--- src/rtl/match_pkg.sv ---
// match_pkg: shared state encoding and default parameters for the tug-of-war match controller
package match_pkg;
    typedef enum logic [1:0] {IDLE, PLAY, POINT, MATCH_OVER} match_state_t;
    localparam int WIN_SCORE_DEF = 7;
    localparam int HOLD_CYCLES_DEF = 4;
endpackage

--- src/rtl/score_counter.sv ---
// score_counter: per-player point counter with clear priority and win-look-ahead
module score_counter #(
    parameter int SCORE_W = 3,
    parameter int WIN_SCORE = 7
) (
    input  logic               clk,
    input  logic               reset,
    input  logic               clr,
    input  logic               inc,
    output logic [SCORE_W-1:0] count,
    output logic               hit
);
    assign hit = ({1'b0, count} + (SCORE_W+1)'(inc)) == (SCORE_W+1)'(WIN_SCORE);
    always_ff @(posedge clk) begin
        if (!reset) count <= '0;
        else count <= clr ? '0 : count + SCORE_W'(inc);
    end
    always_ff @(posedge clk) begin
        if (reset && !clr) assert (!(inc && count == SCORE_W'(WIN_SCORE)));
    end
endmodule

--- src/rtl/match_controller.sv ---
// match_controller: arbitrates presses into move grants, scores rounds and sequences the match
module match_controller import match_pkg::*; #(
    parameter int WIN_SCORE = WIN_SCORE_DEF,
    parameter int HOLD_CYCLES = HOLD_CYCLES_DEF,
    parameter int SCORE_W = 3
) (
    input  logic               clk,
    input  logic               reset,
    input  logic               start,
    input  logic               press_l,
    input  logic               press_r,
    input  logic               edge_l,
    input  logic               edge_r,
    output logic               move_l,
    output logic               move_r,
    output logic               field_clr,
    output logic [SCORE_W-1:0] score_l,
    output logic [SCORE_W-1:0] score_r,
    output logic               winner_l,
    output logic               winner_r,
    output logic               playing
);
    localparam int HW = $clog2(HOLD_CYCLES + 1);
    match_state_t state, state_nxt;
    logic [HW-1:0] hold;
    logic in_play, sole_l, sole_r, pt_l, pt_r, pt, go, hit_l, hit_r;
    always_comb begin
        in_play = state == PLAY;
        sole_l = press_l & ~press_r;
        sole_r = press_r & ~press_l;
        pt_l = in_play & sole_l & edge_l;
        pt_r = in_play & sole_r & edge_r;
        pt = pt_l | pt_r;
        go = start & (state == IDLE | state == MATCH_OVER);
    end
    score_counter #(.SCORE_W(SCORE_W), .WIN_SCORE(WIN_SCORE)) u_score_l (
        .clk(clk), .reset(reset), .clr(go), .inc(pt_l), .count(score_l), .hit(hit_l)
    );
    score_counter #(.SCORE_W(SCORE_W), .WIN_SCORE(WIN_SCORE)) u_score_r (
        .clk(clk), .reset(reset), .clr(go), .inc(pt_r), .count(score_r), .hit(hit_r)
    );
    always_ff @(posedge clk) begin
        if (!reset) begin
            state <= IDLE;
            hold <= '0;
            move_l <= 1'b0;
            move_r <= 1'b0;
        end else begin
            state <= state_nxt;
            hold <= (go | (pt & state_nxt == POINT)) ? HW'(HOLD_CYCLES) : state == POINT ? hold - 1'b1 : hold;
            move_l <= in_play & sole_l & ~edge_l;
            move_r <= in_play & sole_r & ~edge_r;
        end
    end
    always_comb begin
        state_nxt = state;
        case (state)
            IDLE:    state_nxt = start ? POINT : IDLE;
            PLAY:    state_nxt = ((pt_l & hit_l) | (pt_r & hit_r)) ? MATCH_OVER : pt ? POINT : PLAY;
            POINT:   state_nxt = hold == HW'(1) ? PLAY : POINT;
            default: state_nxt = start ? POINT : MATCH_OVER;
        endcase
    end
    always_comb begin
        field_clr = state != PLAY;
        playing = state == PLAY;
        winner_l = state == MATCH_OVER && score_l == SCORE_W'(WIN_SCORE);
        winner_r = state == MATCH_OVER && score_r == SCORE_W'(WIN_SCORE);
    end
endmodule
--- config.mk ---
export PLATFORM = ihp-sg13g2
export DESIGN_NAME = match_controller
export DESIGN_NICKNAME = d
export VERILOG_FILES = /design/src/rtl/match_pkg.sv /design/src/rtl/score_counter.sv /design/src/rtl/match_controller.sv
export SDC_FILE = /design/constraint.sdc
export NUM_CORES = 1
export LEC_CHECK = 0
export BUFFER_PORTS_ARGS = -buffer_cell sg13g2_buf_2
export CORE_AREA = 22 22 85 88
export DETAILED_ROUTE_END_ITERATION = 10
export DIE_AREA = 0 0 107 110
export PLACE_DENSITY = 0.6
export SLEW_MARGIN = 20
export SYNTH_ARGS = -nofsm -noshare
export SYNTH_HDL_FRONTEND = slang
export SYNTH_SLANG_ARGS = --single-unit
export TNS_END_PERCENT = 30
--- constraint.sdc ---
create_clock -name clk -period 1.8 [get_ports clk]
set_input_delay 0.18 -clock clk [delete_from_list [all_inputs] [get_ports clk]]
set_output_delay 0.18 -clock clk [all_outputs]
set_load 0.05 [all_outputs]
### After elaboration in Yosys (flattened, before gate mapping)

Index checks and enable logic that the tools add are counted.

| storage, ports and cells | value |
|---|---|
| bits in registers | 13 |
| output and inout bits | 12 |
| bits of input ports | 7 |
| logic and storage cells | 57 |

| operators by class | value |
|---|---|
| add/sub/neg operators | 5 |
| bitwise logic cells | 21 |
| multiplexer cells | 8 |
| equal/unequal tests | 10 |
| reductions and logical operators | 6 |

Operators with widths:

| kind | count |
|---|---|
| AND 1 bit | 12 |
| adder 3 x 1 -> 4 bit | 2 |
| equality test 4 x 3 -> 1 bit (second input constant) | 2 |
| two-way mux 2 bit | 4 |
| adder 3 x 1 -> 3 bit | 2 |
| equality test 2 bit (second input constant) | 3 |
| equality test 3 bit (second input constant) | 2 |
| two-way mux 3 bit | 2 |
| case mux 2 bit (3 select lines) | 1 |
| NOT 1 bit | 5 |
| OR 1 bit | 4 |
| OR reduction 2 bit | 2 |
| equality test 3 x 1 -> 1 bit (second input constant) | 1 |
| subtractor 3 x 1 -> 3 bit (second input constant) | 1 |
| equality test 2 x 1 -> 1 bit (second input constant) | 1 |
| logical AND 1 bit | 2 |
| logical NOT 2 bit | 1 |
| inequality test 2 x 1 -> 1 bit (second input constant) | 1 |
| nonzero test 2 bit | 1 |
| two-way mux 1 bit | 1 |

### Depth between registers and ports, before layout

Gate-level depths: netlist (run 1).

| logic depth | value |
|---|---|
| depth after elaboration | 14 |
| depth in mapped cells | 6 |
| depth with buffers taken out | 5 |

### Hierarchy

A second synthesis (run 1) with hierarchy kept.

| second synthesis, totals | value |
|---|---|
| cells, all modules | 82 |
| area, all modules | 1,340.8 sq um |

By module, submodules not included:

| module | area an instance (sq um) | times used | sequential area each (sq um) | cells each |
|---|---|---|---|---|
| match_controller | 821.9 | 1 | 342.9 | 54 |
| score_counter | 259.5 | 2 | 147.0 | 14 |

### Worst setup path before layout (run 1)

OpenSTA, ideal clock, no wires.

| timing path | value |
|---|---|
| kind | register to register |
| from | reg state[1] |
| to | reg move_r |
| stages on the path, launching flop included | 6 |
| required time | 1.660 ns |
| period minus slack after synthesis | 0.975 ns |
| arrival | 0.835 ns |
| path slack | 0.825 ns |
| path through | dfrbpq_1 > nand2b_1 > buf_4 > inv_1 > nand2_1 > nor4_1 |

| between the ends | value |
|---|---|
| longest elaborated chain between the ends | 3 |

RTL lines:

| element | line | source |
|---|---|---|
| from (decl) | match_controller.sv:24 | `match_state_t state, state_nxt;` |
| from (signal assigned) | match_controller.sv:49 | `state <= state_nxt;` |
| equality test 2 x 1 -> 1 bit | -- |  |
| named net playing | match_controller.sv:21 | `output logic playing` |
| AND 1 bit (2 in a row) | match_controller.sv:52 | `move_r <= in_play & sole_r & ~edge_r;` |
| to (signal assigned) | match_controller.sv:52 |  |
| to (decl) | match_controller.sv:15 | `output logic move_r,` |

The timed path passes the listed nets, and every way through them passes these cells.
A chain may end at the register's enable or synchronous reset.

### Worst setup path in the final report (run 1)

| timing path | value |
|---|---|
| from | reg state[1] |
| to | reg hold[0] |

| between the ends | value |
|---|---|
| longest elaborated chain between the ends | 13 |
| elaborated cells on any way between the ends | 25 |
| classes of those cells | add/sub (2); eq/ne (6); mux (3); bitwise (12); reduce/logical (2) |

RTL lines:

| element | line | source |
|---|---|---|
| equality test 2 x 1 -> 1 bit | match_controller.sv:28, match_controller.sv:57 |  |
| AND 1 bit (on tied branches) (2 in a row) | match_controller.sv:31, match_controller.sv:32 |  |
| adder 3 x 1 -> 4 bit | score_counter.sv:13 | `assign hit = ({1'b0, count} + (SCORE_W+1)'(inc)) == (SCORE_W+1)'(WIN_SCORE);` |
| equality test 4 x 3 -> 1 bit | score_counter.sv:13 |  |
| AND 1 bit | match_controller.sv:59 | `PLAY: state_nxt = ((pt_l & hit_l) \| (pt_r & hit_r)) ? MATCH_OVER : pt ? POINT : PLAY;` |
| OR 1 bit | match_controller.sv:59 |  |
| two-way mux 2 bit | match_controller.sv:59 |  |
| case mux 2 bit (3 select lines) | match_controller.sv:57 | `case (state)` |
| equality test 2 bit | match_controller.sv:50 | `hold <= (go \| (pt & state_nxt == POINT)) ? HW'(HOLD_CYCLES) : state == POINT ? hold - 1'b1 : hold;` |
| AND 1 bit | match_controller.sv:50 |  |
| OR 1 bit | match_controller.sv:50 |  |
| OR reduction 2 bit (no source line) | -- |  |
| to (signal assigned) | match_controller.sv:50 |  |
| to (decl) | match_controller.sv:25 | `logic [HW-1:0] hold;` |

Several ways; a longest one is shown, not always the timed one.

==> flow_summary.json, run 1 <==
{
  "synth_top_cells_by_area": "dfrbpq_1 (50%), nor2_1 (6.8%), xnor2_1 (4.5%), xor2_1 (4.5%), nand3b_1 (4.0%)",
  "insertion_delay_ns": 0.17,
  "skew_ns": 0.00511,
  "min_to": "move_l$_SDFF_PN0_",
  "ir_worst_vdd_mv": 1.94,
  "initialDrtViolationCount": 28,
  "drtAntennaViolNets": 0,
  "clk_pin_slew_ns": 0.08,
  "worstSetupStartpointType": "flop",
  "cap_violations": 0,
  "r2r-start": "state[1]$_SDFF_PN0_",
  "synth.largest_area_cell": "dfrbpq_1",
  "dp_cells": 108,
  "path_class": "reg -> reg",
  "rrSetupSlack_ns": 0.73,
  "mostFrequentLayoutCells": "buf_2 (21), dfrbpq_1 (13), tiehi (13)",
  "multiInputGateArea_sq_um": 599,
  "setup_viol": 0,
  "num_io_pins": 19,
  "cellPowerDensity_mw_per_mm2": 347,
  "cts-root-buf": "buf_2",
  "worstPathArrival_ns": 1.14,
  "regToRegEndpoint": "hold[0]$_SDFFE_PP0P_",
  "seqCellArea_sq_um": 637,
  "remaining_drc_errors": 0,
  "cts-htree-levels": 1,
  "slew_headroom_pct": 93.9,
  "holdPathStages": 2,
  "hpwlAfterDp_microns": 1880,
  "final_nets": 120,
  "status": "completed",
  "rows": 17,
  "slew_violations": 0,
  "min_path_type": "in -> reg",
  "n_antenna_cell": 0,
  "start_util_pct": 31.8,
  "drv_fanout": 0,
  "cts_setup_buffers": 0,
  "grt.total_usage_pct": 2.93,
  "routabilityCongestion": 0.458,
  "finalCriticalPeriod_ns": 1.07,
  "synthCells": 78,
  "port_buffers": 18,
  "cts.repair.resized": 0,
  "grt_setup_unrepaired": "false",
  "route.metal4.wl_microns": 10,
  "antenna_found_initial": 0,
  "first_pass_iters": 4,
  "seq_area_frac_synth_pct": 49.6,
  "final-hold-violation-count": 0,
  "core_area_sq_mm": 0.00404,
  "post_drt_via_cell_ratio": 4.78,
  "path_max_fanout": 6,
  "clockBufferDepth": 2,
  "cts_buffers": 3,
  "worstHoldStart": "edge_l",
  "wl_metal2_microns": 1490,
  "netlist_area_sq_mm": 0.00128,
  "fmax_ghz": 0.934,
  "metal3_length_microns": 754,
  "worstMarginPinSlew_ns": 0.153,
  "yosysUniqueCellTypes": 26,
  "grt_pass1_vias": 588,
  "gr-total-overflow": 0,
  "num_tap_cells": 0,
  "ys_warn_count": 1,
  "routed_wirelength_microns": 2250,
  "top_layer_used": "Metal4",
  "ctsHoldBuffers": 0,
  "total_leakage_power_nw": 158,
  "cts_tree": "done",
  "fin_cells": 112,
  "postLayoutCoreUtil_pct": 38.6,
  "fill_cells": 264,
  "cp_slowest_cell": "dfrbpq_1",
  "dieArea_sq_mm": 0.0118,
  "die_y_microns": 110,
  "grt_max_degree": 8,
  "die-width_microns": 107,
  "finalCritPeriodShare_pct": 59.5,
  "drive_gt1_share_pct": 23.2,
  "grt_pass1_wl_microns": 3690,
  "tns_ns": 0,
  "num_vias": 535,
  "crit_chain": "nand2b_1 > buf_1 > a21o_1 > nor3_2 > or2_1 > nor2_1",
  "crit_buf_inv": 1,
  "required_ns": 1.87,
  "synth_seq_cells": 13,
  "worstSetupEndpointType": "flop",
  "synth_top_cell_area_share_pct": 49.6,
  "ff2ff_path_depth": 6,
  "syn2layout_area_growth_pct": 21.5,
  "critPathTopFamily": "simple AND/OR/NAND/NOR gates",
  "cp_slowest_stage_delay_ns": 0.24,
  "post_drt_wl_per_cell_microns": 20.1,
  "layout_commonest_cell": "buf_2",
  "clock_sinks": 13,
  "avgSynthCellArea_sq_um": 16.5
}
==> per-layer routing <==
layer	GRT usage (%)	vias up
Metal3	3.60	2
Metal2	8.70	206
Metal5	0	-
Metal1	-	327
Metal4	0	0
==> stage by stage <==
stage	setup WS, ns	power [mW]	instance area, sq um	hold slack (ns)
2_1_floorplan	0.825	0.442	1370	0.238
3_3_place_gp	0.778	0.455	1530	0.311
3_5_place_dp	0.729	0.456	1530	0.310
4_1_cts	0.710	0.546	1560	0.118
5_1_grt	0.588	0.562	1560	0.109
6_report	0.729	0.541	1560	0.129
==> cells in the mapped netlist <==
cell and count:
xnor2_1 4, nand2b_1 2, nor2b_1 2, xor2_1 4
buf_4 1, nor2_1 12, inv_1 5, nor3_2 1
nor2_2 2, a21o_1 1, a22oi_1 2, and4_1 2
o21ai_1 3, or4_1 1, nand3b_1 4, dfrbpq_1 13
nor4_1 1, and2_1 1, a21oi_1 2, nand2_2 1
nand2_1 4, or2_1 1, nor3_1 3, nand2b_2 1
nand3_1 4, tiehi 1
==> cell families after synthesis <==
kind of cell    synth area share (%)
buf+inv                         3.25
simple gates                    31.4
other cells                    0.565
compound gates                  6.21
xor+xnor                        9.04
flops                           49.6
==> state kept, by name, summed over array words and instances, names as in the netlist <==
register,count
hold,3
u_score_r.count,3
move_l,1
u_score_l.count,3
move_r,1
state,2
==> worst max-delay path by stage <==
stage,cells after the start,endpoint,start
after floorplan,5,move_r$_SDFF_PN0_,state[1]$_SDFF_PN0_
after global placement,6,hold[0]$_SDFFE_PP0P_,state[1]$_SDFF_PN0_
after detailed placement,6,hold[0]$_SDFFE_PP0P_,state[1]$_SDFF_PN0_
after CTS,6,hold[0]$_SDFFE_PP0P_,state[1]$_SDFF_PN0_
after global routing,6,hold[2]$_SDFFE_PN0P_,state[1]$_SDFF_PN0_
final,6,hold[0]$_SDFFE_PP0P_,state[1]$_SDFF_PN0_
==> power breakdown <==
group          internal, mW  switching, mW  total [mW]
clock network        0.0352         0.0578      0.0931
registers             0.398        0.00556       0.403
logic                0.0196         0.0249      0.0445
total                 0.452         0.0882       0.541
==> final cells by class <==
class / count / share of cell area, %
Multi-Input combinational cell: 58 / 38.4
Clock inverter: 1 / 0.349
Sequential cell: 13 / 40.8
Timing Repair Buffer: 19 / 10.9
Inverter: 5 / 1.74
Tie cell: 13 / 6.05
Clock buffer: 3 / 1.74
(Power assumes the default switching activity.)
==> run 2, diff against run 1 <==
--- a/config.mk
+++ b/config.mk
@@ -9,7 +9,7 @@
 export CORE_AREA = 22 22 85 88
 export DETAILED_ROUTE_END_ITERATION = 10
 export DIE_AREA = 0 0 107 110
-export PLACE_DENSITY = 0.6
+export PLACE_DENSITY = 0.62
 export SLEW_MARGIN = 20
 export SYNTH_ARGS = -nofsm -noshare
 export SYNTH_HDL_FRONTEND = slang
==> constraint.sdc (replaced) <==
create_clock -name clk -period 0.9 [get_ports clk]
set_input_delay 0.09 -clock clk [delete_from_list [all_inputs] [get_ports clk]]
set_output_delay 0.09 -clock clk [all_outputs]
set_load 0.05 [all_outputs]
==> run 2 against run 1 <==
- the run now ends with negative setup slack unresolved
- highest routed layer unchanged
- count of clock-buffer cells in the layout unchanged
- worst setup slack worse by 0.75 ns
- routed wire length up 11%
- global-route usage up 0.23 points
- sequential power up 100%
- final cell count up 13%
==> flow_summary.json, run 2 (same netlist as run 1, synthesis figures left out) <==
{
  "top_usage_layer": "Metal2",
  "grt_pass1_vias": 660,
  "post_drt_wl_per_cell_microns": 19.9,
  "worstSetupEndpointType": "flop",
  "metal3_length_microns": 1040,
  "grt_setup_unrepaired": "true",
  "finalCritPeriodShare_pct": 102,
  "slew_violations": 0,
  "clockPowerShare_pct": 16.1,
  "gr-total-overflow": 0,
  "num_vias": 609,
  "core_area_sq_mm": 0.00404,
  "seqPwrFrac_pct": 73.3,
  "metal4_usage_pct": 0,
  "post_drt_via_cell_ratio": 4.83,
  "grt.total_usage_pct": 3.16,
  "num_tap_cells": 0,
  "seqCellArea_sq_um": 640,
  "port_buffers": 18,
  "finalCriticalPeriod_ns": 0.922,
  "setup_viol": 3,
  "hpwlAfterDp_microns": 2020,
  "remaining_drc_errors": 0,
  "path_max_fanout": 4,
  "required_ns": 0.96,
  "internal_power_mw": 0.926,
  "comb_power_share_pct": 10.5,
  "layout_commonest_cell": "buf_2",
  "drive_gt1_share_pct": 34.1,
  "globalRoutemetal3Util_pct": 4.49,
  "r2r-start": "state[1]$_SDFF_PN0_",
  "final-hold-violation-count": 0,
  "cellPowerDensity_mw_per_mm2": 615,
  "worstSetupStartpointType": "flop",
  "clock_sinks": 13,
  "tns_ns": -0.0422,
  "cap_violations": 0,
  "routed_wirelength_microns": 2500,
  "antenna_found_initial": 0,
  "wl_metal2_microns": 1420,
  "drtAntennaViolNets": 0,
  "final_nets": 134,
  "grt_util_metal2_pct": 8.62,
  "rows": 17,
  "cts_tree": "done",
  "die-width_microns": 107,
  "path_class": "reg -> reg",
  "insertion_delay_ns": 0.16,
  "die_y_microns": 110,
  "cts-root-buf": "buf_2",
  "power_mw": 1.10,
  "startpoint": "state[1]$_SDFF_PN0_",
  "grt_max_degree": 8,
  "slew_headroom_pct": 93.4,
  "initialDrtViolationCount": 45,
  "ir_worst_vdd_mv": 6.03,
  "rrSetupSlack_ns": -0.02,
  "dieArea_sq_mm": 0.0118,
  "status": "finished with violations",
  "num_io_pins": 19,
  "min_path_type": "in -> reg",
  "grt_pass1_wl_microns": 4090,
  "worst_slack_ns": -0.0221,
  "worstHoldStart": "edge_l",
  "route.metal4.wl_microns": 35,
  "start_util_pct": 31.8,
  "fin_area_sq_mm": 0.00179,
  "swShare_pct": 15.9,
  "fill_cells": 253,
  "n_antenna_cell": 0,
  "cts-htree-levels": 1,
  "syn2layout_area_growth_pct": 39.3,
  "multiInputGateArea_sq_um": 630,
  "violations": "negative setup slack",
  "postLayoutCoreUtil_pct": 44.3,
  "worstMarginPinSlew_ns": 0.165,
  "cts_buffers": 3,
  "worstPathArrival_ns": 0.98,
  "clockBufferDepth": 2,
  "dpl_cell_area_sq_mm": 0.00161,
  "skew_ns": 0.000497,
  "largestRegisters": "hold: 3 flops, u_score_l.count: 3 flops, u_score_r.count: 3 flops",
  "drv_fanout": 0,
  "ctsHoldBuffers": 0,
  "routabilityCongestion": 0.482,
  "mostFrequentLayoutCells": "buf_2 (23), tiehi (13), nor2_1 (12)",
  "total_leakage_power_nw": 149,
  "fmax_ghz": 1.08,
  "p_switching_mw": 0.175,
  "clk_pin_slew_ns": 0.07,
  "first_pass_iters": 3
}
[run 2: changes by cell type in the layout (fill, tap and decap cells not counted), sizes merged]
cell	before	now
buf	22	36
[run 2: critical path: stages (launching register included)]
cell and delay, ns:
dfrbpq_2 0.21, nand2b_1 0.10, buf_2 0.11, a21o_1 0.13, nor3_2 0.11, or2_1 0.12, nor2_1 0.04
[run 2: power by group through the flow]
stage | clock network, mW | logic [mW] | registers (mW)
2_1_floorplan | 0 | 0.0638 | 0.821
5_1_grt | 0.213 | 0.129 | 0.805
3_3_place_gp | 0 | 0.0961 | 0.820
6_report | 0.178 | 0.116 | 0.807
3_5_place_dp | 0 | 0.0982 | 0.820
4_1_cts | 0.194 | 0.110 | 0.804
[run 2: through the flow]
stage                     instances  hold WS [ns]  setup slack (ns)
after floorplan                  90         0.148           -0.0240
after global placement          118         0.224            0.0109
after detailed placement        118         0.228           -0.0171
after CTS                       126        0.0365           -0.0259
after global routing            126        0.0345           -0.0775
final                           126        0.0505           -0.0221
[run 2: timing repair]
item / in CTS / in global routing
setup buffers: 4 / 0
pin swaps: 6 / 6
resized for setup: 11 / 11
endpoints found under the setup margin: 16 / 16
[run 2: worst paths after layout]
| path | depth (start not counted) | end |
|---|---|---|
| worst max-delay path | 6 | hold[0]$_SDFFE_PP0P_ |
| worst min-delay path | 2 | move_l$_SDFF_PN0_ |
| worst max register to register | 6 | hold[0]$_SDFFE_PP0P_ |
| worst min register to register | 2 | hold[1]$_SDFFE_PP0P_ |
[run 2: final cells by class]
type | instances | area share (%)
Timing Repair Buffer | 33 | 20.3
Tie cell | 13 | 5.27
Multi-Input combinational cell | 58 | 35.2
Clock inverter | 1 | 0.304
Inverter | 5 | 1.62
Clock buffer | 3 | 1.52
Sequential cell | 13 | 35.8
[run 2: metal layers]
layer	vias to the layer above	part of all wire (%)
Metal5	-	0
Metal4	0	1.4
Metal3	8	42
Metal2	243	57
Metal1	358	-
==> run 3, diff against run 2 <==
--- a/config.mk
+++ b/config.mk
@@ -5,11 +5,12 @@
 export SDC_FILE = /design/constraint.sdc
 export NUM_CORES = 1
 export LEC_CHECK = 0
+export ABC_AREA = 1
 export BUFFER_PORTS_ARGS = -buffer_cell sg13g2_buf_2
 export CORE_AREA = 22 22 85 88
 export DETAILED_ROUTE_END_ITERATION = 10
 export DIE_AREA = 0 0 107 110
-export PLACE_DENSITY = 0.62
+export PLACE_DENSITY = 0.63
 export SLEW_MARGIN = 20
 export SYNTH_ARGS = -nofsm -noshare
 export SYNTH_HDL_FRONTEND = slang
==> run 3 against run 2 <==
- the run still ends with negative setup slack unresolved
- hold slack better by 0.0068 ns
- final cell count grew 27%
- design area increased by 12%
- fmax is 5.8% lower
- first-iteration DRC count is 24% lower
- clock skew is 0.0077 ns higher
- via count up 24%
- count of clock-buffer cells in the layout unchanged
- critical path type unchanged
- critical endpoint is now u_score_r.count[2]$_SDFF_PP0_
==> flow_summary.json, run 3 <==
{
  "cellPowerDensity_mw_per_mm2": 551,
  "dieArea_sq_mm": 0.0118,
  "first_pass_iters": 4,
  "die_y_microns": 110,
  "cts_tree": "done",
  "worstSetupEndpointType": "flop",
  "synth_common_cells": "dfrbpq_1 (13), inv_1 (13), nand2_1 (13)",
  "synth_top_cells_by_area": "dfrbpq_1 (51%), nand2_1 (7.5%), a21oi_1 (5.8%), nor2_1 (5.8%), inv_1 (5.6%)",
  "rows": 17,
  "slew_violations": 0,
  "hpwlAfterDp_microns": 2110,
  "violations": "negative setup slack",
  "dp_cells": 143,
  "syn2layout_area_growth_pct": 59.7,
  "num_io_pins": 19,
  "netlist_area_sq_mm": 0.00126,
  "yosysUniqueCellTypes": 18,
  "initialDrtViolationCount": 34,
  "core_area_sq_mm": 0.00404,
  "seq_area_frac_synth_pct": 50.6,
  "clockBufferDepth": 2,
  "drive_gt1_share_pct": 33.1,
  "fin_hold_ws_ns": 0.0573,
  "clockPowerShare_pct": 17.4,
  "finalCritPeriodShare_pct": 109,
  "setup_viol": 11,
  "skew_ns": 0.00821,
  "routed_wirelength_microns": 2980,
  "internal_power_mw": 0.914,
  "clk_pin_slew_ns": 0.08,
  "largestRegisters": "hold: 3 flops, u_score_l.count: 3 flops, u_score_r.count: 3 flops",
  "gr-total-overflow": 0,
  "remaining_drc_errors": 0,
  "final_nets": 168,
  "avgSynthCellArea_sq_um": 14.3,
  "worstPathArrival_ns": 1.03,
  "required_ns": 0.95,
  "path_class": "reg -> reg",
  "post_drt_via_cell_ratio": 4.73,
  "total_leakage_power_nw": 133,
  "dpl_cell_area_sq_mm": 0.00169,
  "antenna_found_initial": 0,
  "fmax_ghz": 1.02,
  "worst_slack_ns": -0.0784,
  "synthCells": 88,
  "layout_commonest_cell": "buf_1",
  "power_mw": 1.11,
  "routabilityCongestion": 0.489,
  "n_antenna_cell": 0,
  "comb_power_share_pct": 10.3,
  "grt_pass1_vias": 786,
  "synth_seq_cells": 13,
  "seqCellArea_sq_um": 642,
  "finalCriticalPeriod_ns": 0.978,
  "cts-root-buf": "buf_2",
  "cap_violations": 0,
  "fin_area_sq_mm": 0.00201,
  "tns_ns": -0.602,
  "port_buffers": 18,
  "ir_worst_vdd_mv": 5.71,
  "die-width_microns": 107,
  "start_util_pct": 31.2,
  "grt.total_usage_pct": 3.59,
  "drtAntennaViolNets": 0,
  "pre_cts_ws_ns": -0.106,
  "fin_cells": 160,
  "worstMarginPinSlew_ns": 0.186,
  "fill_cells": 266,
  "multiInputGateArea_sq_um": 593,
  "insertion_delay_ns": 0.18,
  "mostFrequentLayoutCells": "buf_1 (30), buf_2 (23), inv_1 (13), tiehi (13)",
  "slew_headroom_pct": 92.6,
  "p_switching_mw": 0.195,
  "swShare_pct": 17.6,
  "num_vias": 757,
  "path_max_fanout": 4,
  "worstSetupStartpointType": "flop",
  "grt_pass1_wl_microns": 4590,
  "cts-htree-levels": 1,
  "postLayoutCoreUtil_pct": 49.8,
  "synth_flop_cell": "dfrbpq_1",
  "post_drt_wl_per_cell_microns": 18.6,
  "status": "finished with violations",
  "grt_setup_unrepaired": "true",
  "synth.largest_area_cell": "dfrbpq_1",
  "clock_sinks": 13,
  "ys_warn_count": 1,
  "seqPwrFrac_pct": 72.3,
  "drv_fanout": 0,
  "grt_max_degree": 8,
  "min_path_type": "in -> reg",
  "cts_buffers": 3,
  "final-hold-violation-count": 0,
  "synth_top_cell_area_share_pct": 50.6,
  "num_tap_cells": 0
}
==> run 3: cell types whose count changed after synthesis, sizes merged, moves of 2 or more <==
cell / before / now
nor3: 4 / 8
xor2: 4 / 0
a21oi: 2 / 9
inv: 5 / 15
xnor2: 4 / 0
nand2b: 3 / 0
and4: 2 / 0
nand2: 5 / 14
nand3b: 4 / 1
a22oi: 2 / 0
nor4: 1 / 3
==> run 3: timing repair <==
action / in CTS / in global routing
hold endpoints to repair: 0 / 0
setup buffers: 8 / 6
pin swaps: 8 / 8
setup endpoints to repair: 14 / 15
gates resized for setup: 21 / 11
hold buffers: 0 / 0
==> run 3: kinds of logic after synthesis <==
logic type	after synthesis	share of synthesized area, %
buffers and inverters	15	7.35
and+or+nand+nor	47	32.4
AOI/OAI and AO/OA	12	9.08
other	1	0.576
DFF	13	50.6
==> run 3: layer usage <==
metal	up-vias	track usage [%]	wire length [microns]
Metal5	-	0	0
Metal4	0	0.0817	87
Metal3	17	5.00	1040
Metal2	313	9.80	1850
Metal1	427	-	-
==> run 3: final cells by class <==
cell class	count	area share (%)
Tie cell	13	4.69
Clock buffer	3	1.35
Timing Repair Buffer	56	27.5
Multi-Input combinational cell	59	29.5
Inverter	15	4.69
Clock inverter	1	0.271
Sequential cell	13	31.9
==> run 3: power by group through the flow <==
stage | combinational, mW | clock [mW] | sequential [mW]
final | 0.114 | 0.193 | 0.802
after global routing | 0.127 | 0.228 | 0.799
after CTS | 0.0998 | 0.206 | 0.799
after detailed placement | 0.0844 | 0 | 0.818
after global placement | 0.0832 | 0 | 0.817
after floorplan | 0.0513 | 0 | 0.817
==> run 3: critical path, cell delays in order, from the launching register on <==
cell and delay [ns]:
dfrbpq_2 0.22, inv_4 0.04, nand2_2 0.09, inv_4 0.05, nand3_1 0.08, buf_2 0.10, nor2_2 0.07, and2_1 0.10
nor2_1 0.04, nor3_2 0.06
==> run 3: path summary, 6_finish.rpt <==
path                                           start  cells after the start  slack (ns)                             to
worst max-delay path             state[1]$_SDFF_PN0_                      9       -0.08  u_score_r.count[2]$_SDFF_PP0_
worst min-delay path                          edge_l                      2        0.06              move_l$_SDFF_PN0_
worst max register to register   state[1]$_SDFF_PN0_                      9       -0.08  u_score_r.count[2]$_SDFF_PP0_
worst min register to register  hold[0]$_SDFFE_PP0P_                      2        0.31           hold[0]$_SDFFE_PP0P_
